### config.mk
export PLATFORM = ihp-sg13g2
export DESIGN_NAME = fme_satd_acc_multi
export DESIGN_NICKNAME = d
export VERILOG_FILES = /design/src/rtl/fme_satd_acc_multi.sv
export SDC_FILE = /design/constraint.sdc
export NUM_CORES = 1
export LEC_CHECK = 0
export BUFFER_PORTS_ARGS = -buffer_cell sg13g2_buf_2
export CORE_MARGIN = 25
export CORE_UTILIZATION = 34
export CTS_CLUSTER_DIAMETER = 150
export DETAILED_ROUTE_END_ITERATION = 8
export GPL_TIMING_DRIVEN = 0
export PLACE_DENSITY_LB_ADDON = 0.08
export SYNTH_ARGS = -nofsm -noshare
export SYNTH_HDL_FRONTEND = slang
export SYNTH_SLANG_ARGS = --single-unit
### constraint.sdc
create_clock -name clk_i -period 2.9 [get_ports clk_i]
set_input_delay 0.58 -clock clk_i [delete_from_list [all_inputs] [get_ports clk_i]]
set_output_delay 0.58 -clock clk_i [all_outputs]
set_load 0.005 [all_outputs]
### src/rtl/fme_satd_acc_multi.sv
// Multi-candidate 4xN SATD accumulator: per-channel saturating sums over a programmable
// number of 4x4 beats, then a sequential argmin of sat(sum + MV-cost bias) across channels.
module fme_satd_acc_multi #(
    parameter int CH_NUM  = 8,
    parameter int SATD4_W = 13,
    parameter int ACC_W   = 17,
    parameter int CNT_W   = 5,
    parameter int IDX_W   = 3
) (
    input  logic                        clk_i,
    input  logic                        rst_i,
    input  logic                        start_i,
    input  logic [CNT_W-1:0]            blk_num_i,
    input  logic [CH_NUM*ACC_W-1:0]     bias_i,
    input  logic                        satd_valid_i,
    input  logic [CH_NUM*SATD4_W-1:0]   satd_i,
    input  logic                        abort_i,
    output logic                        busy_o,
    output logic [CNT_W-1:0]            beat_cnt_o,
    output logic [CH_NUM*ACC_W-1:0]     satd_o,
    output logic                        done_o,
    output logic [IDX_W-1:0]            best_idx_o,
    output logic [ACC_W-1:0]            best_cost_o
);

    typedef enum logic [1:0] {IDLE, ACC, CMP, DONE} state_t;

    state_t             state_q, state_d;
    logic [ACC_W-1:0]   acc_q  [CH_NUM];
    logic [ACC_W-1:0]   bias_q [CH_NUM];
    logic [CNT_W-1:0]   blk_num_q, beat_cnt_q;
    logic [IDX_W-1:0]   cmp_idx_q, run_idx_q, best_idx_q;
    logic [ACC_W-1:0]   run_cost_q, best_cost_q;

    logic               start_ok, beat, last_beat, last_ch, better;
    logic [ACC_W-1:0]   cur_cost;

    // Sum at ACC_W+1 bits so the carry tells us when to clamp to all-ones.
    function automatic logic [ACC_W-1:0] sat_add(input logic [ACC_W-1:0] a,
                                                  input logic [ACC_W-1:0] b);
        logic [ACC_W:0] s;
        s = {1'b0, a} + {1'b0, b};
        return s[ACC_W] ? {ACC_W{1'b1}} : s[ACC_W-1:0];
    endfunction

    assign start_ok  = (state_q == IDLE) && start_i && (blk_num_i != '0);
    assign beat      = (state_q == ACC) && satd_valid_i && !abort_i;
    assign last_beat = beat && ((beat_cnt_q + CNT_W'(1)) == blk_num_q);
    assign last_ch   = (cmp_idx_q == IDX_W'(CH_NUM - 1));
    assign cur_cost  = sat_add(acc_q[cmp_idx_q], bias_q[cmp_idx_q]);
    assign better    = (cmp_idx_q == '0) || (cur_cost < run_cost_q);

    always_ff @(posedge clk_i) begin
        if (rst_i) state_q <= IDLE;
        else       state_q <= state_d;
    end

    always_comb begin
        state_d = state_q;
        case (state_q)
            IDLE: if (start_ok) state_d = ACC;
            ACC:  if (abort_i) state_d = IDLE; else if (last_beat) state_d = CMP;
            CMP:  if (abort_i) state_d = IDLE; else if (last_ch) state_d = DONE;
            DONE: state_d = IDLE;
            default: state_d = IDLE;
        endcase
    end

    always_comb begin
        busy_o = (state_q != IDLE);
        done_o = (state_q == DONE);
    end

    // The running best lives apart from best_* so an abort leaves the published result intact.
    always_ff @(posedge clk_i) begin
        if (rst_i) begin
            for (int k = 0; k < CH_NUM; k++) begin
                acc_q[k]  <= '0;
                bias_q[k] <= '0;
            end
            blk_num_q   <= '0;
            beat_cnt_q  <= '0;
            cmp_idx_q   <= '0;
            run_idx_q   <= '0;
            run_cost_q  <= '0;
            best_idx_q  <= '0;
            best_cost_q <= '0;
        end else begin
            if (start_ok) begin
                for (int k = 0; k < CH_NUM; k++) begin
                    acc_q[k]  <= '0;
                    bias_q[k] <= bias_i[k*ACC_W +: ACC_W];
                end
                blk_num_q  <= blk_num_i;
                beat_cnt_q <= '0;
                cmp_idx_q  <= '0;
            end
            if (beat) begin
                for (int k = 0; k < CH_NUM; k++)
                    acc_q[k] <= sat_add(acc_q[k], ACC_W'(satd_i[k*SATD4_W +: SATD4_W]));
                beat_cnt_q <= beat_cnt_q + CNT_W'(1);
            end
            if ((state_q == CMP) && !abort_i) begin
                cmp_idx_q <= cmp_idx_q + IDX_W'(1);
                if (better) begin
                    run_idx_q  <= cmp_idx_q;
                    run_cost_q <= cur_cost;
                end
                if (last_ch) begin
                    best_idx_q  <= better ? cmp_idx_q : run_idx_q;
                    best_cost_q <= better ? cur_cost : run_cost_q;
                end
            end
        end
    end

    always_comb begin
        satd_o = '0;
        for (int k = 0; k < CH_NUM; k++)
            satd_o[k*ACC_W +: ACC_W] = acc_q[k];
    end

    assign beat_cnt_o  = beat_cnt_q;
    assign best_idx_o  = best_idx_q;
    assign best_cost_o = best_cost_q;

endmodule
; ---- Word level (Yosys, flattened, before mapping)
; Memory sizes are Yosys's and may differ from the RTL's. A register that Yosys moved wholly into a read port is not among the register bits.
; Index checks and enable logic that the tools add are counted.
[word_totals]
wordCells = 127
ramBits = 272
reg_bits = 55
n_memories = 2
inputBits = 250
out_inout_bits = 163
[op_classes]
n_bitwise = 24
n_reduce_logical = 16
n_mux = 57
n_lt_le_gt_ge = 1
addsub = 11
n_eq_ne = 8
[mem_list]
columns = name, depth, width, rd, rd_clocked_by_memory_dff, wr, line
row1 = acc_q, 8, 17, 9, 1, 8, 29  ; logic [ACC_W-1:0] acc_q [CH_NUM];
row2 = bias_q, 8, 17, 1, 1, 8, 30  ; logic [ACC_W-1:0] bias_q [CH_NUM];
[ops]
columns = cell, n
row1 = $mux W17, 34
row2 = $add A17 B13 Y18, 8
row3 = $or A1 B1 Y1, 24
row4 = $mux W3, 7
row5 = $add A17 B17 Y18, 1
row6 = $lt A17 B17 Y1, 1
row7 = $mux W2, 5
row8 = $mux W5, 2
row9 = $mux W1, 8
row10 = $pmux W2 S4, 1
row11 = $logic_and A1 B1 Y1, 6
row12 = $ne A3 B3 Y1 const B, 2
row13 = $reduce_bool A2 Y1, 3
row14 = $add A5 B1 Y5 const B, 1
row15 = $eq A5 B5 Y1, 1
row16 = $reduce_bool A5 Y1, 1
row17 = $eq A2 B2 Y1 const B, 2
row18 = $add A3 B1 Y3 const B, 1
row19 = $eq A3 B3 Y1 const B, 1
row20 = $logic_not A3 Y1, 1
row21 = $reduce_and A3 Y1, 1
row22 = $eq A2 B1 Y1 const B, 1
row23 = $logic_not A2 Y1, 1
row24 = $ne A2 B2 Y1 const B, 1
row25 = 3 further kinds, 3

; ---- Depth between registers and ports, before layout
; Gate-level depths: netlist of the first run.
[logic_depth]
depth_word = 8
mapped_depth = 25
ltp_nobuf = 15

; ---- Least setup slack after synthesis of the first run
; No wires, ideal clock.
[synth_timing]
path_type = input -> register
from = in satd_i[91]
to = mem acc_q[7][11]
cell_stages = 22
path_slack_ns = 0.014
t_required_ns = 2.781
setup_ns = 0.119
arrival_ns = 2.767
n_path_buf = 7
path_cell_list = buf_8 a21o_2 a221oi_1 o21ai_1 a221oi_1 o21ai_1 a21o_1 buf_8 a221oi_1 o21ai_1 buf_4 a22oi_1 nor4_2 o21ai_1 o21ai_1 buf_4 and4_2 buf_8 nand3_1 buf_8 buf_16 nand2_2
[synth_rtl]
columns = element, line
row1 = from (decl), 16  ; input logic [CH_NUM*SATD4_W-1:0] satd_i,
row2 = to (decl), 29

==> results by stage, run 1 <==
Status:
- The flow ran to the end, but the final reports show violations.
- The checks that failed: negative setup slack.

Floorplanning:
- The placement row count is 94.
- The die covers 0.167 mm2.
- The initial core utilization is about a third.
- From bottom edge to top edge, the die measures ~410 um.
- The width of the die is just over 400 um.
- The tap cell count is 0.
- During I/O placement, the number of pins put on the boundary was 413.
- After floorplanning, the core was sized to cover around 0.13 mm2.

Setup path:
- STA classifies the critical path startpoint as a flip-flop.
- The master of the slowest instance on the critical path is sg13g2_dfrbpq_2.
- The critical path's largest stage delay is ~200 ps.
- The kind of capture point of the worst setup path is a flip-flop.
- Of all nets on the critical path, the largest fanout is 8.
- STA puts the critical path data arrival time at approximately 3400 ps.
- STA puts the critical path data required time at roughly 3000 ps.
- The most frequent cell on the critical path is sg13g2_buf_16.
- The critical path is of the reg2reg type.

CTS:
- The TritonCTS buffer count is 51.
- The number of buffers on the longest clock path is 3.
- The later pin in the worst-skew pair is clocked with a latency of 300 ps.
- The buffer type at the clock tree root is sg13g2_buf_16.
- The CTS tree is built.
- The clock net in this run drives a total of 330 sinks.
- After clock tree synthesis, the clock-pin slew on the worst setup and hold paths is 30 ps.
- In this run the number of H-tree levels came out at 3.

Final layout:
- Fill cells in the final layout number roughly 8000.
- The relative area change from synthesis to final layout is 29.7%.
- Cells fill 44.5% of the core in the end.
- Of the cells placed in the final design, the portion with a size suffix greater than 1 is 17.8%.
- The final non-filler cell area is about 0.057 mm2.
- The total inserted antenna cells is 0.
- The net count of the finished layout is 4418.

Yosys:
- sg13g2_dfrbpq_1 takes more of the synthesized area than any other cell.
- Synthesis handed over a netlist of around 3000 instances.
- Sorting the synthesized cells by how often they occur yields sg13g2_nand2_1 (438), sg13g2_a21oi_1 (341), sg13g2_dfrbpq_1 (330).
- The area share of the largest cell type after synthesis is 37.1%.
- The mean area per synthesized cell is roughly 14 um2.
- The post-synthesis sequential element count is 330.
- Yosys attributes the largest share of cell area to sg13g2_dfrbpq_1 (37%), sg13g2_nand2_1 (7.3%), sg13g2_a21oi_1 (7.1%), sg13g2_mux4_1 (5.9%), sg13g2_o21ai_1 (5.2%).
- The netlist area before placement is ~0.044 mm2.
- For this run, the number of Yosys warnings is 1.
- The sequential-to-total area share from yosys stat is ~37%.
- Synthesis instantiated 45 different standard cells from the library.
- In the post-synthesis netlist, the cell with the most instances is sg13g2_nand2_1.
- The leading register cell type out of synthesis is sg13g2_dfrbpq_1.

Timing:
- The max-fanout violation count is 0.
- The worst hold slack after final layout is between 200 and 300 ps.
- The relative max-transition margin is a little over four fifths.
- Setup repair after global routing could not meet its margin everywhere.
- The final critical path time including I/O delays and setup is ~3300 ps.
- Setup slack on the critical path of the routed design comes to -367 ps.
- The worst path uses 113% of the clock period.
- The pin slew with the least headroom to its limit is approximately 420 ps.
- The total count of hold-check failures in the final report is 0.
- The final setup skew is approximately 11 ps.
- The number of slew-limit violations in the final report is 0.
- The final number of setup-violating endpoints is 60.
- Derived from the worst setup path, the maximum achievable clock frequency is 306 MHz.

Detailed routing:
- The first detailed-routing pass took 5 iterations.
- Dividing the detail-routed wire length by the instance count gives between 30 and 40 um.
- The count of nets left with antenna violations once routing finished came out at 0.
- After detailed routing, the number of remaining DRC violations is 0.
- The detailed-route wire length is roughly 150000 um.
- The via density per instance is 6.04.
- Across all layers, the routed design uses 25200 vias.
- The detailed router finished its first iteration with 1687 violations.

Placed design:
- The area of placed instances is ~0.05 mm2.
- Detailed placement finished with a half-perimeter wire length of approximately 130000 um.
- The number of I/O port buffers is about 380.
- The pre-CTS worst setup slack is -2360 ps.
- At the end of routability-driven placement, the weighted congestion stood at around 0.55.

Power:
- The static leakage is approximately 4.7 uW.
- The total power divided by cell area is approximately 220 mW/mm2.
- The worst supply voltage drop on vdd is 12.1 mV.

Min path:
- The tightest min-delay check is of the reg2reg type.

Global routing:
- The first-pass GRT wire length is 209000 um.
- Global routing used roughly 12% of the available tracks.
- The global-route congestion overflow total is 0.
- The number of antenna violations at the first check in global routing is 0.
- The pin count of the biggest net entering global routing is 9.
- The number of global-route vias before repair was ~24000.

Run:
- The number of max-cap violations is 0.
-- cells in the final DEF, fill, tap and decap left out, types with 8 or more instances in the layout --
master,Yosys,final
sg13g2_a21o_1,49,49
sg13g2_a21oi_1,341,328
sg13g2_a21oi_2,16,29
sg13g2_a221oi_1,67,67
sg13g2_a22oi_1,49,49
sg13g2_and2_1,46,45
sg13g2_and3_1,21,21
sg13g2_and4_1,14,14
sg13g2_buf_1,258,594
sg13g2_buf_16,7,89
sg13g2_buf_2,44,432
sg13g2_buf_4,32,40
sg13g2_buf_8,27,44
sg13g2_dfrbpq_1,330,322
sg13g2_dfrbpq_2,0,8
sg13g2_inv_1,144,144
sg13g2_mux2_1,54,44
sg13g2_mux2_2,1,11
sg13g2_mux4_1,68,68
sg13g2_nand2_1,438,423
sg13g2_nand2_2,11,26
sg13g2_nand2b_1,30,28
sg13g2_nand3_1,115,115
sg13g2_nand3b_1,11,11
sg13g2_nand4_1,40,40
sg13g2_nor2_1,207,195
sg13g2_nor2_2,4,16
sg13g2_nor2b_1,29,28
sg13g2_nor3_1,91,82
sg13g2_nor3_2,9,18
sg13g2_nor4_1,27,22
sg13g2_nor4_2,7,12
sg13g2_o21ai_1,250,250
sg13g2_or2_1,23,23
sg13g2_or3_1,17,17
sg13g2_tiehi,1,330
sg13g2_xnor2_1,66,66
sg13g2_xor2_1,50,50
-- metrics by stage --
stage / TNS (ps) / total power, uW / cells
2_1_floorplan: 0 / 7410 / 3341
3_3_place_gp: -47510 / 7970 / 3717
3_5_place_dp: -130450 / 8050 / 3883
4_1_cts: -13550 / 12500 / 4058
5_1_grt: -23510 / 12900 / 4175
6_report: -13630 / 12600 / 4175
-- flip-flops by register name, indices dropped and copies added, names as in the netlist, named ones only --
register and cells:
blk_num_q 5, cmp_idx_q 3, run_cost_q 17, run_idx_q 3
beat_cnt_o 5, acc_q 136, state_q 2, best_idx_o 3
best_cost_o 17, bias_q 136
-- report_power, final --
| part | internal (uW) | switching (uW) |
|---|---|---|
| registers | 6440 | 116 |
| clock network | 2860 | 1590 |
| logic | 617 | 956 |
| total | 9920 | 2660 |
-- final timing paths --
| check | from | to | slack [ps] | cells after the start |
|---|---|---|---|---|
| min reg2reg | bias_q[2][8] | bias_q[2][8] | 290 | 2 |
| max | flip-flop | best_cost_o[13] | -370 | 25 |
| min | bias_q[2][8] | bias_q[2][8] | 290 | 2 |
| max reg2reg | flip-flop | best_cost_o[13] | -370 | 25 |
-- what timing repair did --
| item | CTS | global route |
|---|---|---|
| resized for setup | 165 | 82 |
| pin swaps | 70 | 113 |
| endpoints found under the setup margin | 106 | 131 |
| setup buffers | 133 | 138 |
| hold buffers | 0 | 0 |
-- logic make-up (layout without fill, tap and decap cells) --
kind of cell	Yosys count	count (layout)	synth area share (%)
other cells	1	330	0.0166
mux	123	123	8.24
flops	330	330	37.1
compound gates	774	774	17.8
xor+xnor	116	116	3.86
simple gates	1152	1152	22.7
buf+inv	516	1350	10.3
-- area by class of cell --
type | count | area, um2 | area share [%]
clock buffers | 57 | 2590 | 4.57
inverters | 148 | 820 | 1.45
repair buffers | 797 | 7590 | 13.4
clock inverters | 3 | 21.8 | 0.0385
multi-input cells | 2165 | 23200 | 41.1
flip-flops and latches | 330 | 16200 | 28.6
plain buffers | 345 | 3710 | 6.56
tie cells | 330 | 2400 | 4.24
-- routing by layer --
| metal | wire length [um] | up-vias | GRT usage [%] |
|---|---|---|---|
| Metal1 | - | 12700 | - |
| Metal2 | 75400 | 11800 | 26.2 |
| Metal3 | 73200 | 701 | 20.3 |
| Metal4 | 5960 | 18 | 0.429 |
| Metal5 | 190 | - | 0 |
-- critical path: cells and delay by family (launching register included) --
family                 cells  cell delay (ps)
AND/OR/NAND/NOR            3              430
XOR/XNOR                   1              180
flip-flops                 1              200
multiplexers               1              180
AO/OA/AOI/OAI              9             1030
buffers and inverters     11             1090
(Power assumes the default switching activity.)
==> inputs of run 2 (changes only) <==
- CORE_ASPECT_RATIO: not set -> 0.7
- SETUP_SLACK_MARGIN: not set -> 0.2
==> run 2 against run 1 <==
The flow still finishes with violations (negative setup slack). Cell count rose by 7.7%. Total power rose by 1.6%. Sequential cell count is the same. Combinational power increased by 11%. Clock skew hardly changed. Setup slack got worse by 160 ps. Highest routed layer unchanged.
==> results by stage, run 2 (synthesized netlist as in run 1, its figures left out) <==
Global routing:
- The pin count of the biggest net entering global routing is 9 (unchanged).
- The first-pass GRT wire length is 223000 um (+6.7%).
- The global-route congestion overflow total is 0 (unchanged).
- The number of antenna violations at the first check in global routing was 0 (unchanged).
- The all-layer global routing usage is 12.1% (+0.53 points).
- The number of global-route vias before repair came to 26500 (+8.5%).

Detailed routing:
- The mean routed wirelength per cell is 36.1 um (-2.7%).
- The violation count after the first detailed-routing iteration is 1560 (-7.5%).
- The count of unresolved DRC violations after routing is 0 (unchanged).
- The total vias in the final route is 26500 (+5.3%).
- The count of nets left with antenna violations after detail routing is 0 (unchanged).
- The via density per instance is 5.90 (-2.2%).
- The first-pass detailed-route iteration total came to 5 (unchanged).
- The detailed-route wire length is 162000 um (+4.8%).

Timing:
- The number of slew-limit violations in the final report is 0 (unchanged).
- The final critical path time including I/O delays and setup is 3430 ps (+162 ps).
- The worst setup slack after layout is -530 ps (-162 ps).
- The final setup skew was 10.3 ps (-0.449 ps).
- The final sum of negative setup slack is -25170 ps (-11530 ps).
- The achievable frequency was 292 MHz (-4.7%).
- The pin slew with the least headroom to its limit was 429 ps (+10.2 ps).
- The total count of hold-check failures in the final report is 0 (unchanged).
- Setup repair after global routing could not meet its margin everywhere.
- The final critical-path share of the clock period is 118% (+5.6 points).
- The final number of setup-violating endpoints was 76 (+27%).
- The max-fanout violation count came to 0 (unchanged).
- The relative max-transition margin came to 82.9% (-0.41 points).

Floorplanning:
- The width of the die is 478 um (+17%).
- The placement row count came to 78 (-17%).
- The initial core utilization is 34.6% (+0.30 points).
- The area of the die is 0.167 mm2 (+0.34%).
- The vertical die dimension is 350 um (-14%).
- The floorplan core area was 0.126 mm2 (-0.87%).
- The number of top-level pins is 413 (unchanged).
- The tap cell count was 0 (unchanged).

Run:
- The number of max-cap violations is 0 (unchanged).

Power:
- The power consumption was 12800 uW (+1.6%).
- The worst supply voltage drop on vdd came to 7.56 mV (-37%).
- The static leakage came to 4.45 uW (-5.2%).
- The total power divided by cell area is 211 mW/mm2 (-5.0%).

Setup path:
- The setup slack on the worst flop-to-flop path came to -530 ps (-160 ps).
- The worst path buffer plus inverter count was 25 (+14).
- Broken down by cell family, the worst path's largest delay share belongs to buffers and inverters.
- The data required time of the worst path is 3030 ps (-30 ps).
- The maximum fanout count along the critical path is 8 (unchanged).
- The data arrival at the endpoint of the critical path was 3560 ps (+130 ps).
- Among the stages of the critical path, the cell type that occurs most often is sg13g2_buf_1.
- The worst setup path is captured at a flip-flop.
- STA classifies the critical path startpoint as a flip-flop.
- The slowest stage of the critical path belongs to the cell sg13g2_mux4_1.
- The critical path is of the reg2reg type.
- The critical path's largest stage delay came to 260 ps (+60 ps).

Status:
- The run finished, with violations left.
- The checks that failed: negative setup slack.

Min path:
- The tightest min-delay check is of the reg2reg type.

Final layout:
- The final net count is 4741 (+7.3%).
- The final standard cell utilization of the core was 48.0% (+3.5 points).
- The final non-filler cell area was 0.0605 mm2 (+7.0%).
- The total inserted antenna cells is 0 (unchanged).
- In the layout the commonest cells are sg13g2_buf_1 (797), sg13g2_buf_2 (512), sg13g2_nand2_1 (398).
- The relative area change from synthesis to final layout is 38.8%.
- The share of cells above drive strength 1 is 20.3% (+2.5 points).
- The largest registers in the layout are acc_q: 136 flops, bias_q: 136 flops.
- The most common cell after layout, fill and taps aside is sg13g2_buf_1.

CTS:
- The cell sitting at the root of the clock tree is a sg13g2_buf_16.
- The H-tree depth reported by CTS is 3 (unchanged).
- The number of clock sinks seen by CTS is 330 (unchanged).
- The number of buffers on the longest clock path is 3 (unchanged).
- TritonCTS built the clock tree.
- The TritonCTS buffer count is 51 (unchanged).
- The clock latency reported for the late side of the worst-skew pair is 300 ps (about the same).
- The clock edge transition at the registers on the reported setup and hold paths was 30 ps (about the same).

Placed design:
- The area of placed instances is 0.0506 mm2 (about the same).
- The weighted congestion reported at the end of routability-driven placement is 0.533 (-3.2%).
- The HPWL reported at the end of detailed placement is 129000 um (+1.7%).
- The number of I/O port buffers came to 376 (unchanged).
## run 2: cell count changes in the layout (fill, tap and decap cells not counted), moves of 7 or more
cell and change:
sg13g2_nor4_1 -8, sg13g2_a21oi_2 +12, sg13g2_buf_2 +80, sg13g2_buf_8 +33, sg13g2_buf_4 -11, sg13g2_nor4_2 +8
sg13g2_nand2_2 +25, sg13g2_mux2_1 +7, sg13g2_buf_16 +19, sg13g2_buf_1 +203, sg13g2_mux2_2 -7, sg13g2_nand2_1 -25
sg13g2_a21oi_1 -12
## run 2: worst paths after layout
kind | start | to | depth (start not counted)
max | flip-flop | best_cost_o[12] | 34
min | bias_q[4][0] | bias_q[4][0] | 2
max reg2reg | flip-flop | best_cost_o[12] | 34
min reg2reg | bias_q[4][0] | bias_q[4][0] | 2
## run 2: power breakdown
| group | switching (uW) | internal [uW] | total (uW) |
|---|---|---|---|
| Clock | 1590 | 2910 | 4500 |
| Combinational | 1010 | 722 | 1740 |
| Sequential | 113 | 6440 | 6550 |
## run 2: metal layers
layer / routed length, um / part of all wire (%) / vias up / track usage (%)
Metal3: 81700 / 50 / 862 / 22.7
Metal4: 7200 / 4.4 / 24 / 0.718
Metal2: 72800 / 45 / 12300 / 25.2
Metal1: - / - / 13300 / -
Metal5: 377 / 0.23 / - / 0.0503
## run 2: per-stage QoR
step / hold slack (ps) / instances / worst slack (ps)
4_1_cts: 297 / 4396 / -443
6_report: 298 / 4496 / -530
2_1_floorplan: 277 / 3341 / 15.3
3_3_place_gp: 289 / 3717 / -588
5_1_grt: 303 / 4496 / -715
3_5_place_dp: 290 / 3883 / -2480
## run 2: what timing repair did
action	4_1_cts	5_1_grt
cloned	0	0
gates resized for setup	270	180
pin swaps	147	150
setup buffers	455	100
hold buffers	0	0
endpoints found under the setup margin	155	173
## run 2: cell type report
class | instances | area, um2
Buffer | 368 | 4310
Fill cell | 7688 | 65500
Tie cell | 330 | 2400
Timing Repair Buffer | 1097 | 10600
Multi-Input combinational cell | 2165 | 23500
Clock buffer | 58 | 2630
Inverter | 148 | 820
Sequential cell | 330 | 16200
## run 2: worst min-delay path: stages (launching register included)
cell and delay [ps]:
sg13g2_dfrbpq_1 180, sg13g2_nand2_1 30, sg13g2_a21oi_1 50
==> inputs of run 3 (changes only) <==
==> constraint.sdc (replaced) <==
create_clock -name clk_i -period 2.9 [get_ports clk_i]
set_input_delay 0.145 -clock clk_i [delete_from_list [all_inputs] [get_ports clk_i]]
set_output_delay 0.145 -clock clk_i [all_outputs]
set_load 0.005 [all_outputs]
==> run 3 against run 2 <==
The flow still finishes with violations (negative setup slack). First-iteration DRC count up 0.83%. Non-clock buffer count down 63. Register-to-register slack better by 90 ps. Clock-buffer cell count unchanged. Largest power group unchanged.
==> results by stage, run 3 (synthesized netlist as in run 1, its figures left out) <==
Status:
- The run finished, with violations left.
- The final reports fail on negative setup slack.

Detailed routing:
- The total vias in the final route is 25900 (-2.3%).
- The violation count after the first detailed-routing iteration came to 1573 (+0.83%).
- The detailed-route wire length is 159000 um (-2.1%).
- The count of unresolved DRC violations after routing is 0 (unchanged).
- The first-pass detailed-route iteration total was 5 (unchanged).
- The count of nets left with antenna violations after detail routing was 0 (unchanged).
- The mean routed wirelength per cell was 35.8 um (-0.69%).
- The via density per instance was 5.85 (-0.92%).

Floorplanning:
- The placement row count was 78 (unchanged).
- The vertical die dimension is 350 um (unchanged).
- The number of top-level pins is 413 (unchanged).
- The floorplan core area is 0.126 mm2 (unchanged).
- The area of the die is 0.167 mm2 (unchanged).
- The initial core utilization is 34.6% (unchanged).
- The tap cell count is 0 (unchanged).
- The width of the die is 478 um (unchanged).

Timing:
- The final critical path time including I/O delays and setup was 3340 ps (-91.9 ps).
- The final sum of negative setup slack is -18120 ps (+7050 ps).
- The pin slew with the least headroom to its limit is 386 ps (-42.2 ps).
- The relative max-transition margin is 84.6% (+1.7 points).
- The max-fanout violation count came to 0 (unchanged).
- The worst setup slack after layout is -438 ps (+91.9 ps).
- The achievable frequency was 300 MHz (+2.8%).
- Setup repair after global routing could not meet its margin everywhere.
- The total count of hold-check failures in the final report was 0 (unchanged).
- The number of slew-limit violations in the final report is 0 (unchanged).
- The final number of setup-violating endpoints was 68 (-11%).
- The final critical-path share of the clock period was 115% (-3.2 points).
- The final setup skew is 10.2 ps (-0.123 ps).
- The worst hold slack after final layout is 57.9 ps (-240 ps).

Placed design:
- The pre-CTS worst setup slack came to -2510 ps (-31.4 ps).
- The number of I/O port buffers is 376 (unchanged).
- The weighted congestion reported at the end of routability-driven placement is 0.534 (+0.13%).
- The HPWL reported at the end of detailed placement is 128000 um (-0.42%).

Setup path:
- The worst path buffer plus inverter count was 11 (-56%).
- The master of the slowest instance on the critical path is sg13g2_mux4_1.
- Grouping stages by cell kind, the critical path spends the most delay in compound AO/OA/AOI/OAI gates.
- The data arrival at the endpoint of the critical path is 3460 ps (-100 ps).
- The worst setup path is launched from a flip-flop.
- The critical path's largest stage delay came to 240 ps (-20 ps).
- The worst setup path is captured at a flip-flop.
- The maximum fanout count along the critical path is 8 (unchanged).
- The data required time of the worst path is 3030 ps (about the same).
- The path type of the worst setup path is reg2reg.
- The most frequent cell on the critical path is sg13g2_buf_8.

Power:
- The internal power component is 10100 uW (+0.20%).
- The part of the power in combinational logic came to 13.6% (about the same).
- The worst supply voltage drop on vdd came to 4.86 mV (-36%).
- The total power divided by cell area was 211 mW/mm2 (-0.24%).
- The switching power is 2670 uW (-1.6%).
- The power consumption was 12800 uW (-0.18%).
- The static leakage was 4.46 uW (+0.23%).
- The sequential cell fraction of total power was 51.3% (about the same).
- The share of total power consumed by net switching was 20.9% (-0.30 points).
- The part of the total power dissipated in the clock network is 35.1% (about the same).

Final layout:
- The share of cells above drive strength 1 is 19.6% (-0.70 points).
- The sequential standard cell area is 0.0162 mm2 (about the same).
- The most common cell after layout, fill and taps aside is sg13g2_buf_1.
- The relative area change from synthesis to final layout came to 38.8% (about the same).
- The final standard cell utilization of the core came to 48.1% (about the same).
- The area taken by multi-input logic gates is 0.0235 mm2 (-0.19%).
- The total inserted antenna cells is 0 (unchanged).
- The largest registers in the layout are acc_q: 136 flops, bias_q: 136 flops.
- The filler cell count in the final layout is 7643 (-0.59%).
- The final net count is 4678 (-1.3%).
- The library cells used most frequently in the layout, excluding fill and tap cells, are sg13g2_buf_1 (658), sg13g2_buf_2 (485), sg13g2_nand2_1 (402).

CTS:
- The clock latency reported for the late side of the worst-skew pair is 300 ps (about the same).
- The TritonCTS buffer count is 51 (unchanged).
- The clock edge transition at the registers on the reported setup and hold paths is 30 ps (about the same).
- The buffer type at the clock tree root is sg13g2_buf_16.
- The H-tree depth reported by CTS came to 3 (unchanged).
- The number of buffers on the longest clock path was 3 (unchanged).
- The number of clock sinks seen by CTS is 330 (unchanged).
- The CTS tree is built.

Global routing:
- The number of antenna violations at the first check in global routing is 0 (unchanged).
- The pin count of the biggest net entering global routing was 9 (unchanged).
- The all-layer global routing usage came to 11.9% (-0.25 points).
- The number of global-route vias before repair is 26000 (-1.8%).
- The global-route congestion overflow total is 0 (unchanged).
- The first-pass GRT wire length came to 218000 um (-2.0%).

Min path:
- The kind of path behind the tightest hold check is in2reg.

Run:
- The number of max-cap violations was 0 (unchanged).
## run 3: cell count changes in the layout (fill, tap and decap cells not counted), moves of 4 or more
cell                  previous run  this run
sg13g2_dlygate4sd3_1             0       117
sg13g2_nor4_1                   14        19
sg13g2_nor4_2                   20        15
sg13g2_nand2_2                  51        47
sg13g2_buf_16                  108        96
sg13g2_buf_2                   512       485
sg13g2_nand2_1                 398       402
sg13g2_buf_1                   797       658
## run 3: layout make-up
class,count,area share (%)
inverter,148,1.36
multi-input combinational,2165,38.8
tie,330,3.96
clock buffer,58,4.35
buffer,368,6.86
sequential,330,26.7
timing repair buffer,1034,17.9
## run 3: worst paths after layout
kind / to / startpoint / cells after the start / slack, ps
max reg2reg: best_cost_o[4] / flip-flop / 25 / -440
max: best_cost_o[4] / flip-flop / 25 / -440
min reg2reg: bias_q[0][16] / bias_q[0][16] / 2 / 290
min: bias_q[4][4] / bias_i[72] / 3 / 60
## run 3: power by group through the flow
stage	Sequential [uW]	Clock [uW]	Combinational (uW)
6_report	6550	4470	1740
5_1_grt	6570	4660	1900
4_1_cts	6550	4490	1670
3_5_place_dp	6600	0	1450
3_3_place_gp	6600	0	1380
2_1_floorplan	6540	0	866
## run 3: metal layers
metal   GRT usage (%)  vias up  wire length (um)
Metal2           24.8    12000             71900
Metal3           22.4      693             80500
Metal5          0.221        -               865
Metal1              -    13200                 -
Metal4          0.274       31              5480
## run 3: worst reg2reg max path: stages, from the launching register on
cell and delay (ps):
sg13g2_dfrbpq_1 180, sg13g2_buf_8 80, sg13g2_buf_16 70, sg13g2_buf_8 90
sg13g2_buf_8 100, sg13g2_inv_1 60, sg13g2_buf_8 80, sg13g2_buf_8 100
sg13g2_mux4_1 240, sg13g2_mux2_1 110, sg13g2_buf_1 130, sg13g2_nand2b_1 110
sg13g2_o21ai_1 130, sg13g2_nor4_2 180, sg13g2_or3_1 130, sg13g2_a21oi_1 60
sg13g2_o21ai_1 130, sg13g2_a22oi_1 130, sg13g2_o21ai_1 140, sg13g2_nand4_1 160
sg13g2_a221oi_1 180, sg13g2_buf_4 150, sg13g2_a21oi_2 70, sg13g2_buf_8 90
sg13g2_buf_16 70, sg13g2_a221oi_1 190
## run 3: through the flow
step	instances	area [um2]
floorplan	3341	46000
global placement	3717	49400
detailed placement	3883	50600
CTS	4327	58900
global route	4433	60500
finish	4433	60500
## run 3: repair_timing
action | 4_1_cts | 5_1_grt
pin swaps | 115 | 168
setup buffers | 269 | 106
endpoints found under the setup margin | 146 | 175
hold buffers | 117 | 0
resized for setup | 249 | 139
hold endpoints to repair | 117 | 0
